==> src/rtl/norm_shifter.sv <==
// Leading-zero normalizer: five fixed stages (16/8/4/2/1) shift the operand left
// until bit 31 is set, accumulating the shift amount; fixed 5-cycle latency.
module norm_shifter (
    input  logic        clk,
    input  logic        rst,
    input  logic        in_valid,
    output logic        in_ready,
    input  logic [31:0] a,
    output logic        out_valid,
    input  logic        out_ready,
    output logic [31:0] z,
    output logic [4:0]  cnt,
    output logic        zero
);

    typedef enum logic [1:0] {IDLE, SHIFT, DONE} state_t;

    state_t      state, state_nxt;
    logic [31:0] w;
    logic [4:0]  c;
    logic [2:0]  s;
    logic        flag;

    logic        hit;
    logic [31:0] w_sh;
    logic [4:0]  k;

    // Stage select: test the top k bits and prepare the k-bit shifted word.
    always_comb begin
        hit  = 1'b0;
        w_sh = w;
        k    = 5'd0;
        case (s)
            3'd0: begin hit = (w[31:16] == 16'd0); w_sh = {w[15:0], 16'd0}; k = 5'd16; end
            3'd1: begin hit = (w[31:24] == 8'd0);  w_sh = {w[23:0], 8'd0};  k = 5'd8;  end
            3'd2: begin hit = (w[31:28] == 4'd0);  w_sh = {w[27:0], 4'd0};  k = 5'd4;  end
            3'd3: begin hit = (w[31:30] == 2'd0);  w_sh = {w[29:0], 2'd0};  k = 5'd2;  end
            3'd4: begin hit = ~w[31];              w_sh = {w[30:0], 1'b0};  k = 5'd1;  end
            default: ;
        endcase
    end

    always_comb begin
        state_nxt = state;
        in_ready  = 1'b0;
        out_valid = 1'b0;
        case (state)
            IDLE: begin
                in_ready = 1'b1;
                if (in_valid) state_nxt = SHIFT;
            end
            SHIFT: if (s == 3'd4) state_nxt = DONE;
            DONE: begin
                out_valid = 1'b1;
                if (out_ready) state_nxt = IDLE;
            end
            default: state_nxt = IDLE;
        endcase
    end

    always_ff @(posedge clk or posedge rst) begin
        if (rst) begin
            state <= IDLE;
            w     <= 32'd0;
            c     <= 5'd0;
            s     <= 3'd0;
            flag  <= 1'b0;
        end else begin
            state <= state_nxt;
            case (state)
                IDLE: if (in_valid) begin
                    w    <= a;
                    c    <= 5'd0;
                    s    <= 3'd0;
                    flag <= (a == 32'd0);
                end
                SHIFT: begin
                    s <= s + 3'd1;
                    if (hit) begin
                        w <= w_sh;
                        c <= c + k;
                    end
                end
                default: ;
            endcase
        end
    end

    // Result fields come straight from the working registers.
    assign z    = w;
    assign cnt  = c;
    assign zero = flag;

endmodule

==> config.mk <==
export PLATFORM = asap7
export DESIGN_NAME = norm_shifter
export DESIGN_NICKNAME = d
export VERILOG_FILES = /design/src/rtl/norm_shifter.sv
export SDC_FILE = /design/constraint.sdc
export NUM_CORES = 1
export LEC_CHECK = 0
export ABC_AREA = 0
export ABC_CLOCK_PERIOD_IN_PS = 640
export BUFFER_PORTS_ARGS = -buffer_cell BUFx2_ASAP7_75t_R
export CAP_MARGIN = 5
export CORE_MARGIN = 1
export CORE_UTILIZATION = 45
export CORNER = BC
export CTS_CLUSTER_DIAMETER = 25
export DETAILED_ROUTE_END_ITERATION = 8
export PLACE_DENSITY = 0.76
export SYNTH_ARGS = -nofsm -noshare
export SYNTH_HDL_FRONTEND = slang
export SYNTH_SLANG_ARGS = --single-unit
==> constraint.sdc <==
# times in ps, capacitances in fF
create_clock -name clk -period 640 [get_ports clk]
set_input_delay 32 -clock clk [delete_from_list [all_inputs] [get_ports clk]]
set_output_delay 32 -clock clk [all_outputs]
set_load 1 [all_outputs]
# Word level (Yosys, flattened, before mapping)
# Cells that the tools add are included.
# Widths: inputs -> output; s select.
[classes]
n_mul = 0
mux = 17
bitwise = 1
n_reduce_logical = 13
shifts = 0
eq_ne = 11
div = 0
magnitude_cmp = 0
addsub = 2
[op_table]
columns = ["cell", "n"]
rows = [
  ["$pmux 32 s5", 1],
  ["$mux 32", 2],
  ["$pmux 32 s2", 1],
  ["$logic_not 32->1", 1],
  ["$pmux 5 s5", 1],
  ["$logic_not 16->1", 1],
  ["$mux 5", 2],
  ["$pmux 5 s2", 1],
  ["$logic_not 8->1", 1],
  ["$ne 2x2->1 const B", 4],
  ["$eq 3x2->1 const B", 2],
  ["$mux 2", 3],
  ["$ne 6x2->1 const B", 1],
  ["$pmux 2 s3", 1],
  ["$pmux 3 s2", 1],
  ["$reduce_and 3->1", 2],
  ["$add 5x5->5", 1],
  ["$pmux 1 s5", 1],
  ["$logic_not 2->1", 2],
  ["$logic_not 4->1", 1],
  ["$reduce_and 2->1", 2],
  ["$reduce_and 4->1", 1],
  ["$add 3x1->3 const B", 1],
  ["$eq 3x1->1 const B", 1],
  ["other kinds (8)", 9],
]
[word_totals]
ramBits = 0
in_bits = 36
output_inout_bits = 40
n_memories = 0
latchBits = 0
reg_bits = 43
rom_bits = 0
elab_cells = 49

# Longest topological paths before layout
# Gate-level depths: netlist (run 1).
[depth]
ltp_word = 5
mapped_depth = 12
mapped_depth_nobuf = 10

# Least setup slack after synthesis (run 1)
# Ideal clock, no wire load.
[synth_path]
path_kind = "flip-flop to flip-flop"
from = "reg s[1]"
to = "reg c[4] (netlist: cnt[4])"
setup_ps = 14.7
path_slack_ps = 349.4
t_arrival_ps = 275.8
path_stages_with_launch = 12
path_buffers = 1
t_required_ps = 625.3
period_less_slack_ps = 290.6
cell_sequence = "DFFASRHQNx1 > NOR2x2 > NAND2x2 > INVx4 > BUFx6f > FAx1 > NOR2x1 > OR3x1 > AO33x2 > AO32x1 > OAI21x1 > AO21x1"
[synth_between]
elab_chain_len = 5
word_cells_on_any_way = 12
classes_between = "add/sub: 1; eq/ne: 5; mux: 4; reduce/logical: 2"
[synth_rtl]
columns = ["item", "line_no", "rtl"]
rows = [
  ["from (decl)", "21", "logic [2:0] s;"],
  ["from (signal assigned)", "78", "s <= s + 3'd1;"],
  ["$eq 3x3->1, or another cell as far along", "33", "case (s)"],
  ["$pmux 5 s5", "33", ""],
  ["$add 5x5->5", "81", "c <= c + k;"],
  ["$mux 5", "79", "if (hit) begin"],
  ["$pmux 5 s2", "70", "case (state)"],
  ["to (signal assigned)", "81", ""],
  ["to (decl)", "20", "logic [4:0] c;"],
]
# Parallel ways exist; a longest one is shown, timed or not. The select of a mux whose other input is x is not followed.
# A chain may end at the register's enable or synchronous reset.

# Final worst setup path (run 1)
[layout_path]
from = "reg s[2]"
to = "reg c[4] (netlist: cnt[4])"
# Same word-level chain as after synthesis.

==> reports/qor.csv, run 1 <==
metric,value,unit
stdcell_count,552,
cp.required,669,ps
track_usage,0.1070,
min_period,382.2,ps
critPathLaunchType,flip-flop,
whs_path_depth,3,
r2r_start,s[2]$_DFFE_PP0P_,
die_area,156.3,um^2
ys_seq_elements,43,
die_h,12.50,um
core-area,106.9,um^2
tightest_slew,193.6,ps
drive_above_1_share,0.3718,
remaining_drc_errors,0,
grt_max_degree,45,
htreeDepth,2,
cpLargestDelayFamily,flip-flops,
path_cells,NAND2x2 -> INVx4 -> FAx1 -> NOR2x1 -> OR3x1 -> AO33x2 -> AO32x1 -> OAI21x1 -> AO21x1,
min_from,out_ready,
clock_latency,42,ps
end_kind,flip-flop,
diodes,0,
cts_hold_buf,0,
dp.final_hpwl,1002,um
reg2reg_depth,9,
fin_crit_sh,0.5971,
critPathSlowestCell,DFFASRHQNx1,
relSlewSlack,0.3949,
power_density,15710,mW/mm^2
die_x,12.50,um
maxSlewViolCount,0,
synth_area_per_cell,0.1302,um^2
cp.buffers_inverters,1,
max_freq,2.617,GHz
crit_fanout,30,
status,"finished, final reports clean",
numPortBuffers,75,
seq_area_frac_synth,0.3285,
layout_commonest_cell,BUFx2,
cts_setup_buffers,0,
worstPathArrival,412,ps
gr-total-overflow,0,
synthToLayoutAreaGrowth,15.43,%
cts_buffers,5,
rsz0062_at_grt,false,
final_cell_mix,"BUFx2, INVx1, DFFASRHQNx1, TIEHIx1, OA211x2",
drt_first_iter_violations,169,
syn_area,49.62,um^2
peakVddDrop,4.120,mV
yosysWarnings,1,
critPathKind,reg2reg,
critical-path-max-stage-delay,110,ps
initial_core_util,0.4640,
cts.sinks,43,
r2r_slack,258,ps
placed_area,56.53,um^2
fin_area,57.27,um^2
setup_viol_count_final,0,
ant_nets,0,
vias_per_cell,8.284,
grt_pass1_wl,2103,um
min_path_type,in2reg,
clockBufferDepth,2,
wl_per_cell,2.491,um
first_pass_iters,4,
hold_end,state[1]$_DFFE_PP0P_,
clk_pin_slew_worst_paths,29,ps
maxCapViolations,0,
routed_wl,1375,um
fp-row-count,38,
fin_skew,4.370,ps
place_inst,544,
p_leak,28.42,nW
vias,4573,
io_pins,76,
timing.rr.end,cnt[4]$_DFFE_PP0P_,
setup-tns-final,0,ps
fin_util,0.5356,
synth_cell_types,37,
place_congestion,0.6051,
ctsResizeCount,0,
report.final.hold_viol_count,0,
cts-root-buf,BUFx2,
nets,513,
grt_pass1_vias,4152,
cts_tree,done,
syn_inst,381,
## worst max-delay path by stage
stage                     slack [ps]                  to             start  cells past startpoint
after floorplan                  349  cnt[4]$_DFFE_PP0P_  s[1]$_DFFE_PP0P_                     11
after global placement           282  cnt[4]$_DFFE_PP0P_  s[2]$_DFFE_PP0P_                      9
after detailed placement         274  cnt[4]$_DFFE_PP0P_  s[2]$_DFFE_PP0P_                      9
after CTS                        271  cnt[4]$_DFFE_PP0P_  s[2]$_DFFE_PP0P_                      9
after global routing             251  cnt[4]$_DFFE_PP0P_  s[2]$_DFFE_PP0P_                      9
final                            258  cnt[4]$_DFFE_PP0P_  s[2]$_DFFE_PP0P_                      9
## per-stage QoR
stage / worst slack (ps) / hold slack (ps) / total power, mW
after detailed placement: 274.2 / 38.42 / 0.8355
after floorplan: 349.4 / 36.88 / 0.7508
after global routing: 251.2 / 4.067 / 0.9255
after global placement: 282.0 / 38.14 / 0.8279
final: 257.8 / 4.879 / 0.8997
after CTS: 271.0 / 4.494 / 0.8927
## synthesized netlist by cell type (all sizes together)
cell type	number	share of area
INV	49	0.045
AOI211	2	0.0071
AO221	6	0.018
DFFASRHQN	43	0.33
AO21	39	0.075
NOR2	18	0.033
OR4	16	0.033
BUF	31	0.054
AND3	14	0.025
AND2	9	0.017
OR2	3	0.0053
OA211	32	0.075
OR3	14	0.025
XNOR2	2	0.0065
AND5	1	0.0024
OR5	5	0.012
OA21	11	0.023
AND4	4	0.0085
AO22	2	0.0053
NAND2	17	0.031
OAI21	10	0.024
TIEHI	1	0.00088
OAI22	20	0.059
FA	2	0.0082
AO32	19	0.045
OA222	8	0.028
AOI21	2	0.0047
AO33	1	0.0029
## state kept, by name, indices dropped and copies added, names as in the netlist
signal  cells
cnt         5
state       2
s           3
z          32
zero        1
## per-layer routing
| metal | routed length [um] | up-vias | GRT usage | part of all wire |
|---|---|---|---|---|
| M1 | - | 1573 | - | - |
| M2 | 444 | 2435 | 0.2483 | 0.32 |
| M3 | 652 | 500 | 0.2093 | 0.47 |
| M4 | 226 | 65 | 0.03508 | 0.16 |
| M5 | 52 | 0 | 0.03167 | 0.038 |
| M6 | 0 | 0 | 0 | 0 |
| M7 | 0 | - | 0 | 0 |
## cell families (layout without fill, tap and decap cells)
family | count (synthesis) | in the layout | share of synthesized area
AOI/OAI and AO/OA | 152 | 152 | 0.3653
xor gates and xnor gates | 2 | 2 | 0.006465
adders and majority gates | 2 | 2 | 0.008228
buffers and inverters | 80 | 133 | 0.09932
DFF | 43 | 43 | 0.3285
other | 1 | 43 | 0.0008816
and+or+nand+nor | 101 | 101 | 0.1913
## area by class of cell
| type | count | area (um^2) |
|---|---|---|
| Timing Repair Buffer | 76 | 5.555 |
| Inverter | 49 | 2.231 |
| Multi-Input combinational cell | 257 | 28.34 |
| Fill cell | 616 | 49.66 |
| Sequential cell | 43 | 16.30 |
| Tap cell | 76 | 2.216 |
| Clock buffer | 8 | 0.7436 |
| Tie cell | 43 | 1.881 |
## power by group
part           total, mW  leakage, nW  internal [mW]  switching, mW
Sequential         0.251         4.77          0.158         0.0922
Combinational      0.589         23.1          0.294          0.295
Clock             0.0597        0.533         0.0252         0.0345
## worst min-delay path: stages
cell and delay, ps:
BUFx2 10, INVx1 5, AO32x1 14
(Power assumes the default switching activity.)
==> run 2, diff against run 1 <==
Settings changed: ABC_AREA 0 to 1, ABC_CLOCK_PERIOD_IN_PS 640 to 340, PLACE_DENSITY 0.76 to 0.77.
Clock period 640 ps to 340 ps, I/O delays scaled along.
==> run 2 against run 1 <==
Synthesized cell count rose by 41%. Design area grew 34%. Hold slack got worse by 2.1 ps. Global-route usage decreased by 0.63 points. Critical path depth is 1 higher. First-iteration DRC count decreased by 37%. Cell count increased by 36%. Sequential power is 70% higher. Routed wire length increased by 18%. Combinational power up 140%. Non-clock buffer count rose by 46. Worst setup slack worse by 230 ps. Largest cell class unchanged.
==> reports/qor.csv, run 2 <==
metric,value,unit,change
status,"finished, final reports clean",,
nets,699,,+36%
synth_flop_cell,DFFASRHQNx1,,
routed_wl,1629,um,+18%
fin_ws,28.53,ps,-229.3 ps
yosysMostFrequentCell,NAND2x1,,
clk_pin_slew_worst_paths,19,ps,-10 ps
ys_seq_elements,43,,unchanged
power_density,25660,mW/mm^2,+63%
die_x,14.20,um,+14%
wl_per_cell,2.175,um,-13%
vias_per_cell,7.107,,-14%
path_cells,NOR2x2 -> NAND2x2 -> INVx1 -> FAx1 -> NOR2x1 -> AOI21x1 -> OAI21x1 -> NAND3x1 -> NAND3x1 -> NAND2x1,,
syn_area,67.02,um^2,+35%
die_area,201.8,um^2,+29%
grt_pass1_vias,4971,,+20%
drt_first_iter_violations,106,,-37%
fp-row-count,44,,+16%
critPathKind,reg2reg,,
cts.sinks,43,,unchanged
min_period,311.5,ps,-70.70 ps
setup_viol_count_final,0,,unchanged
cp.required,373,ps,-297 ps
die_h,14.20,um,+14%
vias,5323,,+16%
synth_area_per_cell,0.1250,um^2,-4.0%
initial_core_util,0.4643,,about the same
tightest_slew,184.9,ps,-8.778 ps
end_kind,flip-flop,,
maxCapViolations,0,,unchanged
place_ws,29.79,ps,-244.4 ps
largest_reg_flops,32,,unchanged
first_pass_iters,4,,unchanged
gr-total-overflow,0,,unchanged
fin_crit_sh,0.9161,,+0.3189
multiInputGateArea,43.33,um^2,+53%
fin_area,76.75,um^2,+34%
drive_above_1_share,0.2300,,-0.1419
cts_tree,done,,
yosysTopAreaCell,DFFASRHQNx1,,
syn_inst,536,,+41%
max_freq,3.211,GHz,+23%
ctsResizeCount,0,,unchanged
synth_commonest_cells,"NAND2x1, NOR2x1, OAI21x1",,
crit_top_cell,NAND3x1,,
clockBufferDepth,2,,unchanged
layout_commonest_cell,BUFx2,,
cpLargestDelayFamily,simple AND/OR/NAND/NOR gates,,
synth_cell_types,33,,-11%
fin_hold_ws,2.747,ps,-2.132 ps
peakVddDrop,6.973,mV,+69%
netlist.area_leader.share,0.2432,,-0.08533
cp.buffers_inverters,1,,unchanged
yosysWarnings,1,,unchanged
placed_area,73.53,um^2,+30%
grt_max_degree,44,,-2.2%
remaining_drc_errors,0,,unchanged
cp.depth,10,,+1
clock_latency,45,ps,+3 ps
critical-path-max-stage-delay,76,ps,-33 ps
maxSlewViolCount,0,,unchanged
core-area,144.3,um^2,+35%
place_congestion,0.5626,,-7.0%
cts_buffers,5,,unchanged
rsz0062_at_grt,false,,
diodes,0,,unchanged
io_pins,76,,unchanged
fillers,755,,+23%
final-seq-area,16.30,um^2,unchanged
ant_nets,0,,unchanged
ys_async_sr_fraction,1.000,,unchanged
report.final.hold_viol_count,0,,unchanged
dp.final_hpwl,1197,um,+19%
critPathLaunchType,flip-flop,,
crit_fanout,15,,-50%
p_leak,39.38,nW,+39%
seq_area_frac_synth,0.2432,,-0.08533
reg2reg_depth,10,,+1
min_path_type,in2async,,
numPortBuffers,75,,unchanged
worstPathArrival,344,ps,-67 ps
relSlewSlack,0.4223,,+0.02743
setup-tns-final,0,ps,unchanged
track_usage,0.1007,,-0.006340
grt_pass1_wl,2547,um,+21%
synth_area_leaders,"DFFASRHQNx1, OAI21x1, NAND2x1",,
htreeDepth,2,,unchanged
critPathSlowestCell,DFFASRHQNx1,,
cts-root-buf,BUFx4,,
synthToLayoutAreaGrowth,14.51,%,
final_cell_mix,"BUFx2, NAND2x1, OAI21x1, NOR2x1, INVx1",,
fin_skew,3.402,ps,-0.9685 ps
==> run 2: layer usage <==
metal | routed length (um) | global-route usage | vias to the layer above
M1 | - | - | 1956
M2 | 571 | 0.2296 | 2963
M3 | 827 | 0.2104 | 366
M4 | 188 | 0.02626 | 38
M5 | 41 | 0.02050 | 0
M6 | 0 | 0 | 0
M7 | 0 | 0 | -
==> run 2: final timing paths <==
| kind | from | endpoint | slack [ps] |
|---|---|---|---|
| worst max-delay path | s[1]$_DFFE_PP0P_ | cnt[4]$_DFFE_PP0P_ | 29 |
| worst min register to register | cnt[1]$_DFFE_PP0P_ | cnt[1]$_DFFE_PP0P_ | 39 |
| worst max register to register | s[1]$_DFFE_PP0P_ | cnt[4]$_DFFE_PP0P_ | 29 |
| worst min-delay path | rst | z[28]$_DFFE_PP0P_ | 3 |
| max in group asynchronous | rst | z[3]$_DFFE_PP0P_ | 313 |
| min in group clk | a[0] | z[0]$_DFFE_PP0P_ | 3 |
==> run 2: power breakdown <==
group	switching [mW]	internal, mW	leakage [nW]
registers	0.143	0.283	4.71
logic	0.944	0.492	34.2
clock network	0.0686	0.0390	0.495
total	1.16	0.813	39.4
==> run 2: metrics by stage <==
| stage | total power [mW] | instances | utilization |
|---|---|---|---|
| 3_3_place_gp | 1.832 | 707 | 0.5094 |
| 4_1_cts | 1.967 | 749 | 0.5317 |
| 6_report | 1.969 | 749 | 0.5317 |
| 5_1_grt | 2.045 | 749 | 0.5317 |
| 3_5_place_dp | 1.852 | 707 | 0.5094 |
| 2_1_floorplan | 1.712 | 578 | - |
==> run 2: kinds of logic after synthesis <==
logic type / share of synthesized area
AOI/OAI and AO/OA: 0.2797
buffers and inverters: 0.1096
xor gates and xnor gates: 0.004786
adders and majority gates: 0.006091
other: 0.0006526
and+or+nand+nor: 0.3559
DFF: 0.2432
==> run 2: area by class of cell <==
class | instances | share of cell area
tie | 43 | 0.02451
multi-input combinational | 384 | 0.5646
inverter | 62 | 0.03666
sequential | 43 | 0.2124
clock inverter | 2 | 0.002090
clock buffer | 5 | 0.006649
tap | 88 | 0.03343
timing repair buffer | 122 | 0.1197
==> run 2: timing repair <==
item	in CTS	in global routing
endpoints found under the hold margin	35	0
setup buffers	0	0
hold buffers	35	0
==> run 2: worst min-delay path: stages <==
cell   delay, ps
BUFx2         11
INVx1          5
BUFx3         41
==> run 3, diff against run 2 <==
Settings changed: ABC_AREA 1 to 0, PLACE_DENSITY 0.77 to 0.79, SLEW_MARGIN set to 10.
==> run 3 against run 2 <==
Worst setup slack got worse by 15 ps. Clock power grew 7%. Via count fell by 13%. Count of clock-buffer cells in the layout is 2 higher. Routed wire length fell by 16%. Critical endpoint unchanged.
==> reports/qor.csv, run 3 (synthesis results as in run 1) <==
metric,value,unit,change
status,"finished, final reports clean",,
track_usage,0.1071,,+0.006402
cts_buffers,5,,unchanged
setup-tns-final,0,ps,unchanged
fin_ws,13.89,ps,-14.64 ps
reg2reg_depth,10,,unchanged
maxSlewViolCount,0,,unchanged
fp-row-count,38,,-14%
layout_commonest_cell,BUFx2,,
report.final.hold_viol_count,0,,unchanged
cts-root-buf,BUFx2,,
peakVddDrop,9.942,mV,+43%
critPathLaunchType,flip-flop,,
hold_end,state[1]$_DFFE_PP0P_,,
p_leak,29.70,nW,-25%
cts_setup_buffers,0,,unchanged
htreeDepth,2,,unchanged
power_density,29280,mW/mm^2,+14%
routed_wl,1373,um,-16%
io_pins,76,,unchanged
fillers,603,,-20%
max_freq,3.066,GHz,-4.5%
fin_util,0.5481,,+0.01641
min_path_type,in2reg,,
maxCapViolations,0,,unchanged
die_h,12.50,um,-12%
rsz0062_at_grt,false,,
place_ws,22.07,ps,-7.725 ps
crit_fanout,16,,+1
nets,529,,-24%
vias,4611,,-13%
relSlewSlack,0.5385,,+0.1162
final_cell_mix,"BUFx2, INVx1, DFFASRHQNx1, TIEHIx1, OA211x2",,
initial_core_util,0.4640,,about the same
clk_pin_slew_worst_paths,28,ps,+9 ps
ant_nets,0,,unchanged
worstPathArrival,357,ps,+13 ps
dp.final_hpwl,1027,um,-14%
p_total,1.716,mW,-13%
cts_hold_buf,5,,-86%
remaining_drc_errors,0,,unchanged
fin_skew,4.344,ps,+0.9419 ps
r2r_slack,14,ps,-15 ps
tightest_slew,147.7,ps,-37.19 ps
first_pass_iters,4,,unchanged
clock_latency,42,ps,-3 ps
grt_pass1_vias,4110,,-17%
whs_path_depth,4,,
grt_pass1_wl,2102,um,-17%
min_period,326.1,ps,+14.64 ps
clockBufferDepth,2,,unchanged
place_congestion,0.6136,,+9.1%
grt_max_degree,44,,unchanged
stdcell_count,567,,-24%
fin_crit_sh,0.9592,,+0.04307
cts.sinks,43,,unchanged
numPortBuffers,75,,unchanged
diodes,0,,unchanged
drive_above_1_share,0.3910,,+0.1611
gr-total-overflow,0,,unchanged
drt_first_iter_violations,206,,+94%
cp.required,371,ps,-2 ps
crit_start,s[0]$_DFFE_PP0P_,,
wl_per_cell,2.422,um,+11%
largest_reg_flops,32,,unchanged
die_area,156.3,um^2,-23%
r2r_start,s[0]$_DFFE_PP0P_,,
place_inst,554,,-22%
die_x,12.50,um,-12%
cts_tree,done,,
end_kind,flip-flop,,
timing.rr.end,cnt[4]$_DFFE_PP0P_,,
setup_viol_count_final,0,,unchanged
vias_per_cell,8.132,,+14%
critPathKind,reg2reg,,
ctsResizeCount,0,,unchanged
synthToLayoutAreaGrowth,18.13,%,
core-area,106.9,um^2,-26%
min_from,out_ready,,
[run 3: changes by cell type in the layout (fill, tap and decap cells not counted), moves of 10 or more]
cell / change
BUFx2: -24
OR3x1: +14
AOI22x1: -10
INVx1: -13
AOI21x1: -29
OAI21x1: -59
NAND3x1: -37
NOR2x1: -52
AND3x1: +11
NAND2x1: -74
AO21x2: +20
OA211x2: +32
AO32x1: +17
[run 3: worst max-delay path by stage]
stage,end
final,cnt[4]$_DFFE_PP0P_
after global placement,cnt[4]$_DFFE_PP0P_
after CTS,cnt[4]$_DFFE_PP0P_
after detailed placement,cnt[4]$_DFFE_PP0P_
after floorplan,cnt[4]$_DFFE_PP0P_
after global routing,cnt[4]$_DFFE_PP0P_
[run 3: metal layers]
metal | wire [um] | GRT usage | share of wire
M7 | 0 | 0 | 0
M6 | 0 | 0 | 0
M5 | 47 | 0.02680 | 0.034
M4 | 209 | 0.03534 | 0.15
M3 | 657 | 0.2147 | 0.48
M2 | 458 | 0.2460 | 0.33
[run 3: cell type report]
class | count | area [um^2] | share of cell area
multi-input cells | 257 | 28.34 | 0.4836
tie cells | 43 | 1.881 | 0.03209
inverters | 49 | 2.231 | 0.03806
well taps | 76 | 2.216 | 0.03781
clock buffers | 7 | 0.7727 | 0.01318
repair buffers | 92 | 6.867 | 0.1172
flip-flops and latches | 43 | 16.30 | 0.2781
[run 3: through the flow]
| step | instance area [um^2] | hold slack (ps) |
|---|---|---|
| 3_5_place_dp | 57.40 | 36.94 |
| 3_3_place_gp | 57.40 | 36.16 |
| 4_1_cts | 58.54 | 1.006 |
| 6_report | 58.61 | 0.8037 |
| 5_1_grt | 58.61 | 0.4089 |
| 2_1_floorplan | 51.45 | 22.46 |
[run 3: worst max-delay path, stage by stage, from the launching register on]
cell and delay (ps):
DFFASRHQNx1 75, NOR2x2 22, NAND2x2 28, INVx4 21
FAx1 46, NOR2x1 18, OR3x1 23, AO33x2 27
AO32x1 25, OAI21x1 10, AO21x1 16
[run 3: where the power goes]
part	switching [mW]	leakage [nW]	internal, mW
clock network	0.0628	0.598	0.0531
logic	0.592	24.3	0.565
registers	0.145	4.77	0.298
